===== config.mk =====
export PLATFORM = ihp-sg13g2
export DESIGN_NAME = pipe_chain_elastic
export DESIGN_NICKNAME = d
export VERILOG_FILES = /design/src/rtl/pipe_pkg.sv /design/src/rtl/pipe_stage_elastic.sv /design/src/rtl/pipe_chain_elastic.sv
export SDC_FILE = /design/constraint.sdc
export NUM_CORES = 1
export LEC_CHECK = 0
export ABC_AREA = 1
export BUFFER_PORTS_ARGS = -buffer_cell sg13g2_buf_4
export CORE_UTILIZATION = 45
export CTS_CLUSTER_SIZE = 5
export DETAILED_ROUTE_END_ITERATION = 8
export GPL_ROUTABILITY_DRIVEN = 1
export GPL_TIMING_DRIVEN = 0
export HOLD_SLACK_MARGIN = 0.05
export PLACE_DENSITY_LB_ADDON = 0.25
export SLEW_MARGIN = 10
export SYNTH_ARGS = -nofsm -noshare
export SYNTH_HDL_FRONTEND = slang
export SYNTH_SLANG_ARGS = --single-unit

===== constraint.sdc =====
create_clock -name clk -period 1.69 [get_ports clk]
set_input_delay 0.2535 -clock clk [delete_from_list [all_inputs] [get_ports clk]]
set_output_delay 0.2535 -clock clk [all_outputs]
set_load 0.005 [all_outputs]

===== src/rtl/pipe_pkg.sv =====
// Shared helpers for the elastic pipeline chain: width math and stage indices.
package pipe_pkg;

  localparam int unsigned STAGE_IN = 0;

  function automatic int unsigned clog2(input int unsigned value);
    int unsigned r;
    r = 0;
    for (int unsigned v = 1; v < value; v = v << 1) begin
      r = r + 1;
    end
    return r;
  endfunction

  // Bits needed to count every entry the chain can hold, including zero.
  function automatic int unsigned occ_width(input int unsigned depth, input int unsigned skid);
    return clog2(depth * (1 + skid) + 1);
  endfunction

  function automatic int unsigned stage_out(input int unsigned depth);
    return depth - 1;
  endfunction

endpackage


===== src/rtl/pipe_stage_elastic.sv =====
// One elastic stage: main register plus optional skid register under valid/ready,
// with a flush that kills held items but still accepts an incoming one.
module pipe_stage_elastic #(
  parameter int unsigned           WIDTH     = 32,
  parameter int unsigned           SKID      = 1,
  parameter logic [WIDTH-1:0]      RESET_VAL = '0
) (
  input  logic             clk,
  input  logic             rst,
  input  logic             flush,
  input  logic             up_valid,
  output logic             up_ready,
  input  logic [WIDTH-1:0] up_data,
  output logic             dn_valid,
  input  logic             dn_ready,
  output logic [WIDTH-1:0] dn_data,
  output logic [1:0]       count
);

  logic             main_v;
  logic [WIDTH-1:0] main_d;
  logic             up_fire;
  logic             dn_fire;

  // A flushed stage presents nothing downstream, so no item leaves it this cycle.
  assign dn_valid = main_v & ~flush;
  assign dn_data  = main_d;
  assign up_fire  = up_valid & up_ready;
  assign dn_fire  = dn_valid & dn_ready;

  if (SKID != 0) begin : g_skid
    logic             skid_v;
    logic [WIDTH-1:0] skid_d;

    assign up_ready = ~skid_v;
    assign count    = {1'b0, main_v} + {1'b0, skid_v};

    always_ff @(posedge clk) begin
      if (rst) begin
        main_v <= 1'b0;
        skid_v <= 1'b0;
        main_d <= RESET_VAL;
        skid_d <= RESET_VAL;
      end else if (flush) begin
        main_v <= up_fire;
        skid_v <= 1'b0;
        if (up_fire) main_d <= up_data;
      end else if (dn_fire && skid_v) begin
        main_d <= skid_d;
        skid_v <= 1'b0;
      end else if (dn_fire) begin
        main_v <= up_fire;
        if (up_fire) main_d <= up_data;
      end else if (up_fire && !main_v) begin
        main_v <= 1'b1;
        main_d <= up_data;
      end else if (up_fire) begin
        skid_v <= 1'b1;
        skid_d <= up_data;
      end
    end
  end else begin : g_noskid
    // Ready ripples combinationally from the output back through every stage.
    assign up_ready = ~main_v | dn_ready;
    assign count    = {1'b0, main_v};

    always_ff @(posedge clk) begin
      if (rst) begin
        main_v <= 1'b0;
        main_d <= RESET_VAL;
      end else if (up_fire) begin
        main_v <= 1'b1;
        main_d <= up_data;
      end else if (dn_fire || flush) begin
        main_v <= 1'b0;
      end
    end
  end

endmodule


===== src/rtl/pipe_chain_elastic.sv =====
// Chain of DEPTH elastic stages with per-stage flush and a registered occupancy count.
module pipe_chain_elastic
  import pipe_pkg::*;
#(
  parameter int unsigned      WIDTH     = 32,
  parameter int unsigned      DEPTH     = 3,
  parameter int unsigned      SKID      = 1,
  parameter logic [WIDTH-1:0] RESET_VAL = '0,
  localparam int unsigned     OCC_W     = occ_width(DEPTH, SKID)
) (
  input  logic             clk,
  input  logic             rst,
  input  logic             in_valid,
  output logic             in_ready,
  input  logic [WIDTH-1:0] in_data,
  output logic             out_valid,
  input  logic             out_ready,
  output logic [WIDTH-1:0] out_data,
  input  logic [DEPTH-1:0] flush,
  output logic [OCC_W-1:0] occupancy
);

  localparam int unsigned LAST = stage_out(DEPTH);

  logic [1:0]       stage_cnt [DEPTH];
  logic [OCC_W-1:0] killed;
  logic             in_fire;
  logic             out_fire;

  for (genvar i = 0; i < DEPTH; i++) begin : g_stage
    logic             up_v;
    logic             up_r;
    logic [WIDTH-1:0] up_d;
    logic             dn_v;
    logic             dn_r;
    logic [WIDTH-1:0] dn_d;

    if (i == STAGE_IN) begin : g_head
      assign up_v = in_valid;
      assign up_d = in_data;
    end else begin : g_link
      assign up_v = g_stage[i-1].dn_v;
      assign up_d = g_stage[i-1].dn_d;
    end

    if (i == LAST) begin : g_tail
      assign dn_r = out_ready;
    end else begin : g_mid
      assign dn_r = g_stage[i+1].up_r;
    end

    pipe_stage_elastic #(
      .WIDTH     (WIDTH),
      .SKID      (SKID),
      .RESET_VAL (RESET_VAL)
    ) u_stage (
      .clk      (clk),
      .rst      (rst),
      .flush    (flush[i]),
      .up_valid (up_v),
      .up_ready (up_r),
      .up_data  (up_d),
      .dn_valid (dn_v),
      .dn_ready (dn_r),
      .dn_data  (dn_d),
      .count    (stage_cnt[i])
    );
  end

  // Handshake is held off at both ends while reset is asserted.
  assign in_ready  = g_stage[STAGE_IN].up_r & ~rst;
  assign out_valid = g_stage[LAST].dn_v & ~rst;
  assign out_data  = g_stage[LAST].dn_d;

  assign in_fire  = in_valid & in_ready;
  assign out_fire = out_valid & out_ready;

  always_comb begin
    killed = '0;
    for (int i = 0; i < DEPTH; i++) begin
      if (flush[i]) killed = killed + OCC_W'(stage_cnt[i]);
    end
  end

  always_ff @(posedge clk) begin
    if (rst) begin
      occupancy <= '0;
    end else begin
      occupancy <= occupancy + OCC_W'(in_fire) - OCC_W'(out_fire) - killed;
    end
  end

endmodule

==> results.py, run 1 <==
metrics = {
    "clocking": {
        "cts_tree": "built",
        "cts.path.max_buffers": 3,
        "clk_pin_slew_ns": 0.02,
        "htree_levels": 3,
        "cts-buffers-inserted": 50,
        "root_buffer": "buf_8",
        "cts.sinks": 201,
        "clk_latency_ns": 0.31,
    },
    "critical_path": {
        "r2r_cells": 15,
        "worstPathArrival_ns": 2.03,
        "worstPathRequired_ns": 1.88,
        "crit_path_start_kind": "flop",
        "crit_fanout": 4,
        "setup.worst_path.end_class": "flop",
        "crit_type": "flop to flop",
    },
    "drt": {
        "first_pass_iters": 4,
        "avgViaCountPerCell": 5.25,
        "wl_per_cell_um": 21.7,
        "first_iter_violations": 439,
        "routed_wl_mm": 36.1,
        "ant_nets": 0,
        "drc": 0,
        "num_vias": 8747,
    },
    "sta": {
        "hold_violations": 0,
        "relSlewSlack": 0.890,
        "period_share": 1.08,
        "tightest_slew_ns": 0.276,
        "setup_viol": 2,
        "max_clock_freq_mhz": 545,
        "min_period_ns": 1.83,
        "holdWs_ns": 0.0799,
        "drv_fanout": 0,
        "rsz0062_at_grt": "true",
        "drv_slew": 0,
        "finClkSkew_ns": 0.00658,
        "setup_ws_ns": -0.143,
    },
    "place": {
        "place_area_mm2": 0.0211,
        "routabilityCongestion": 0.487,
        "dpl.hpwl_mm": 27.8,
        "port_buffers": 73,
        "post-place-ws_ns": -0.299,
    },
    "run": {
        "max_cap_violations": 0,
    },
    "grt": {
        "grt_pass1_vias": 9207,
        "grtUsageTotal": 0.0874,
        "grt_pass1_wl_mm": 57.3,
        "grt_max_degree": 9,
        "gr-total-overflow": 0,
        "antenna_found_initial": 0,
    },
    "logic_synthesis": {
        "synthesis.area_mm2": 0.0180,
        "synth_cell_types": 25,
        "synth_seq_area_share": 0.546,
        "synth.avg_cell_area_um2": 14.5,
        "yosys.cell_count.top_type": "nand2_1",
        "yosys_warnings": 1,
        "ys_ff_latch": 201,
        "yosys-top-cells-count": "nand2_1 (245), a21oi_1 (201), dfrbpq_1 (201)",
        "yosysTopAreaCell": "dfrbpq_1",
        "yosys-top-cells-area": "dfrbpq_1 (55%), a21oi_1 (10%), o21ai_1 (10%)",
        "synth.top_cell.area_share": 0.546,
        "synth_flop_cell": "dfrbpq_1",
        "synthCells": 1245,
    },
    "die": {
        "core_area_mm2": 0.0392,
        "io_pins": 76,
        "tap_cells": 0,
        "die_h_um": 235,
        "rows": 52,
        "die_area_mm2": 0.0553,
        "start_util": 0.460,
        "die_w_um": 235,
    },
    "final_layout": {
        "nets": 1698,
        "drive_gt1_frac": 0.0936,
        "diodes": 0,
        "design_area_mm2": 0.0237,
        "area_growth_pct": 31.1,
        "final_core_util": 0.603,
    },
    "worst_hold_path": {
        "hold_depth": 2,
        "worst_hold_path_type": "input port to flop",
    },
    "power": {
        "peakVddDrop_mv": 15.3,
        "power.density_mw_per_mm2": 576,
        "p_leak_nw": 1110,
    },
    "run_status": {
        "status": "complete, but fails checks",
        "failed_checks": "negative setup slack",
    },
}
[power breakdown]
part / switching (mW) / internal (mW)
logic: 0.404 / 0.238
registers: 0.0627 / 6.62
clock network: 1.76 / 4.52
[flip-flops by register name, summed over array words and instances (netlist names)]
signal,flops
g_stage.u_stage.dn_data,96
g_stage.u_stage.main_v,3
g_stage.u_stage.g_skid.skid_v,3
occupancy,3
g_stage.u_stage.g_skid.skid_d,96
[area by class of cell]
type,count,area [µm²]
inverters,185,1020
flip-flops and latches,201,9850
multi-input cells,770,6540
plain buffers,88,657
clock buffers,58,2410
tie cells,201,1460
clock inverters,1,5.44
fillers,2102,15600
repair buffers,162,1710
[metrics by stage]
step | cells | power, mW | TNS (ns)
5_1_grt | 1666 | 14.0 | -3.01
3_3_place_gp | 1518 | 7.30 | -0.365
2_1_floorplan | 1445 | 7.10 | 0
6_report | 1666 | 13.6 | -0.268
4_1_cts | 1666 | 13.7 | -0.0945
3_5_place_dp | 1597 | 7.36 | -1.95
[routing by layer]
metal   track usage  up-vias  wire, µm
Metal1            -     4772         -
Metal2        0.211     3847     18800
Metal3        0.143      128     16400
Metal4      0.00134        0       905
Metal5            0        -         0
[worst max-delay path: stages, from the launching register on]
cell and delay, ns:
dfrbpq_2 0.20, a21oi_2 0.10, nand3_1 0.15, nand3_1 0.09, nand3_1 0.13, nand3_1 0.10, nand3_1 0.15, nand3_1 0.08
nand3_1 0.10, o21ai_1 0.11, nand2_2 0.13, nand3_1 0.09, nand3_1 0.12, inv_2 0.05, nand2_2 0.05, nor2b_2 0.08
[path summary, 6_finish.rpt]
kind | from | end | slack, ns
max | g_stage[0].u_stage.g_skid.skid_v | occupancy[2] | -0.14
min reg2reg | g_stage[0].u_stage.g_skid.skid_d[16] | g_stage[0].u_stage.g_skid.skid_d[16] | 0.28
max reg2reg | g_stage[0].u_stage.g_skid.skid_v | occupancy[2] | -0.14
min | flush[2] | g_stage[2].u_stage.g_skid.skid_v | 0.08
[cell families (layout without fill, tap and decap cells)]
family                 after synthesis  in the layout  share of synthesized area
other                                1            201                   0.000402
buffers and inverters              273            494                     0.0926
AO/OA/AOI/OAI                      404            404                      0.204
XOR/XNOR                             5              5                    0.00402
flip-flops                         201            201                      0.546
AND/OR/NAND/NOR                    361            361                      0.153
[cell usage in the layout, fill, tap and decap left out, drive strengths merged]
cell and count:
tiehi 201, nor2b 34, nand3 12, dfrbpq 201
o21ai 199, xor2 3, nand2 254, buf 308
nand4 1, nor4 2, nor2 51, nor3 4
xnor2 2, a221oi 1, a21o 1, nand2b 1
inv 186, and2 2, a21oi 203
[what timing repair did]
item | CTS | global route
hold buffers | 0 | 0
setup buffers | 10 | 0
endpoints found under the setup margin | 2 | 69
pin swaps | 8 | 1
gates resized for setup | 6 | 2
Power figures use the tool's default switching activity.
==> run 2, diff against run 1 <==
--- a/config.mk
+++ b/config.mk
@@ -6,7 +6,7 @@
 export NUM_CORES = 1
 export LEC_CHECK = 0
 export ABC_AREA = 1
-export BUFFER_PORTS_ARGS = -buffer_cell sg13g2_buf_4
+export BUFFER_PORTS_ARGS = -buffer_cell sg13g2_buf_2
 export CORE_UTILIZATION = 45
 export CTS_CLUSTER_SIZE = 5
 export DETAILED_ROUTE_END_ITERATION = 8
==> run 2 against run 1 <==
Compared with the run above:
- the run still ends with negative setup slack unresolved
- global-route usage about the same
- critical path depth up 2
- maximum frequency down 2.1%
- clock power about the same
- flip-flop and latch count unchanged
- register-to-register slack worse by 0.04 ns
- cell count up 0.12%
- worst setup slack worse by 0.039 ns
- cell area down 1.5%
- critical path type unchanged
- critical endpoint unchanged
==> results.py, run 2 (same netlist as run 1, synthesis figures left out) <==
metrics = {
    "critical_path": {
        "r2r_cells": 17,
        "worstPathRequired_ns": 1.88,
        "crit_path_start_kind": "flop",
        "slowest_stage": "dfrbpq_2",
        "crit_fanout": 3,
        "reg2reg_slack_ns": -0.18,
        "crit_type": "flop to flop",
        "cpPeakStageDelay_ns": 0.19,
        "regToRegStartpoint": "g_stage[0].u_stage.main_v",
        "worstPathArrival_ns": 2.06,
        "setup.worst_path.end_class": "flop",
        "cpMostUsedCell": "nand3_1",
        "r2r_end": "occupancy[2]",
        "crit_chain": "a21oi_2 -> nand3_1 -> nand3_1 -> nand3_1 -> nand2_2 -> buf_1 -> buf_1 -> nand4_1 -> inv_1 -> o21ai_1 -> inv_1 -> nand2_2 -> nand3_1 -> nand3_1 -> inv_2 -> nand2_2 -> nor2b_2",
    },
    "worst_hold_path": {
        "hold_depth": 2,
        "hold_start": "flush[2]",
        "hold_end": "g_stage[2].u_stage.g_skid.skid_v",
        "worst_hold_path_type": "input port to flop",
    },
    "grt": {
        "grt_pass1_wl_mm": 57.4,
        "grt_pass1_vias": 9146,
        "top_usage_layer": "Metal2",
        "antenna_found_initial": 0,
        "gr-total-overflow": 0,
        "grtUsageTotal": 0.0879,
        "gr-usage-metal4": 0,
        "metal3_usage": 0.143,
        "grtUsagemetal2": 0.216,
        "grt_max_degree": 9,
    },
    "power": {
        "peakVddDrop_mv": 10.1,
        "finalPower_mw": 13.6,
        "power.density_mw_per_mm2": 583,
        "p_leak_nw": 1120,
    },
    "sta": {
        "tightest_slew_ns": 0.295,
        "hold_violations": 0,
        "setup_ws_ns": -0.183,
        "period_share": 1.11,
        "drv_fanout": 0,
        "finClkSkew_ns": 0.00599,
        "setup_viol": 2,
        "max_clock_freq_mhz": 534,
        "relSlewSlack": 0.883,
        "min_period_ns": 1.87,
        "rsz0062_at_grt": "true",
        "holdWs_ns": 0.0783,
        "drv_slew": 0,
    },
    "place": {
        "dpl.hpwl_mm": 27.9,
        "port_buffers": 73,
        "routabilityCongestion": 0.495,
    },
    "run_status": {
        "failed_checks": "negative setup slack",
        "status": "complete, but fails checks",
    },
    "drt": {
        "wl_per_cell_um": 21.7,
        "drc": 0,
        "first_iter_violations": 419,
        "first_pass_iters": 4,
        "avgViaCountPerCell": 5.25,
        "wl_metal2_mm": 18.8,
        "num_vias": 8759,
        "routed_wl_mm": 36.1,
        "wl_metal3_mm": 16.3,
        "metal4WireLength_um": 936,
        "ant_nets": 0,
    },
    "clocking": {
        "cts.sinks": 201,
        "cts_tree": "built",
        "cts.path.max_buffers": 3,
        "cts-buffers-inserted": 50,
        "clk_pin_slew_ns": 0.02,
        "root_buffer": "buf_8",
        "postCtsHoldBufs": 0,
        "htree_levels": 3,
        "clk_latency_ns": 0.31,
    },
    "final_layout": {
        "drive_gt1_frac": 0.101,
        "final_common_cell": "nand2_1",
        "final_core_util": 0.594,
        "layout_common_cells": "nand2_1 (242), tiehi (201), a21oi_1 (200), o21ai_1 (199), dfrbpq_1 (199)",
        "nets": 1700,
        "area_growth_pct": 29.1,
        "diodes": 0,
    },
    "die": {
        "die_h_um": 235,
        "core_area_mm2": 0.0392,
        "die_w_um": 235,
        "tap_cells": 0,
        "start_util": 0.460,
        "io_pins": 76,
        "rows": 52,
        "die_area_mm2": 0.0553,
    },
    "run": {
        "max_cap_violations": 0,
    },
}
run 2: cell types whose count changed in the layout (fill, tap and decap cells not counted), sizes merged:
cell / previous run / this run
buf: 308 / 310
run 2: per-stage QoR:
step,area [µm²],TNS [ns],std cells,setup slack [ns]
3_3_place_gp,20200,-0.343,1518,-0.203
6_report,23300,-0.302,1668,-0.183
3_5_place_dp,20700,-2.25,1597,-0.268
2_1_floorplan,19500,0,1445,0.0315
5_1_grt,23300,-0.609,1668,-0.320
4_1_cts,23200,-0.202,1665,-0.111
run 2: worst max-delay path by stage:
| stage | startpoint | to | slack, ns | cells after the start |
|---|---|---|---|---|
| 2_1_floorplan | flush[0] | occupancy[2] | 0.03 | 19 |
| 3_3_place_gp | flush[0] | occupancy[2] | -0.20 | 20 |
| 3_5_place_dp | flush[0] | occupancy[2] | -0.27 | 20 |
| 4_1_cts | g_stage[0].u_stage.main_v | occupancy[2] | -0.11 | 18 |
| 5_1_grt | g_stage[0].u_stage.main_v | occupancy[2] | -0.32 | 16 |
| 6_report | g_stage[0].u_stage.main_v | occupancy[2] | -0.18 | 17 |
run 2: worst max-delay path: cells and delay by family, from the launching register on:
kind                   cells  cell delay, ns
AO/OA/AOI/OAI              2            0.23
AND/OR/NAND/NOR           10            0.99
buffers and inverters      5            0.33
flip-flops                 1            0.19
run 2: final cells by class:
cell class,instances,area (µm²)
fillers,2143,16000
flip-flops and latches,201,9850
multi-input cells,770,6560
clock buffers,58,2410
tie cells,201,1460
repair buffers,164,1340
inverters,185,1020
plain buffers,88,659
clock inverters,1,5.44
run 2: where the power goes:
| group | total (mW) | internal, mW | switching, mW |
|---|---|---|---|
| combinational | 0.623 | 0.215 | 0.408 |
| sequential | 6.68 | 6.62 | 0.0623 |
| clock | 6.28 | 4.52 | 1.75 |
| total | 13.6 | 11.4 | 2.22 |
run 2: per-layer routing:
layer,vias to the layer above,share of wire
Metal5,-,0.00033
Metal4,2,0.026
Metal3,149,0.45
Metal2,3823,0.52
Metal1,4785,-
run 2: repair_timing:
item / in CTS / in global routing
resized for setup: 5 / 14
cloned: 0 / 0
endpoints found under the setup margin: 2 / 85
setup buffers: 9 / 3
pin swaps: 9 / 8
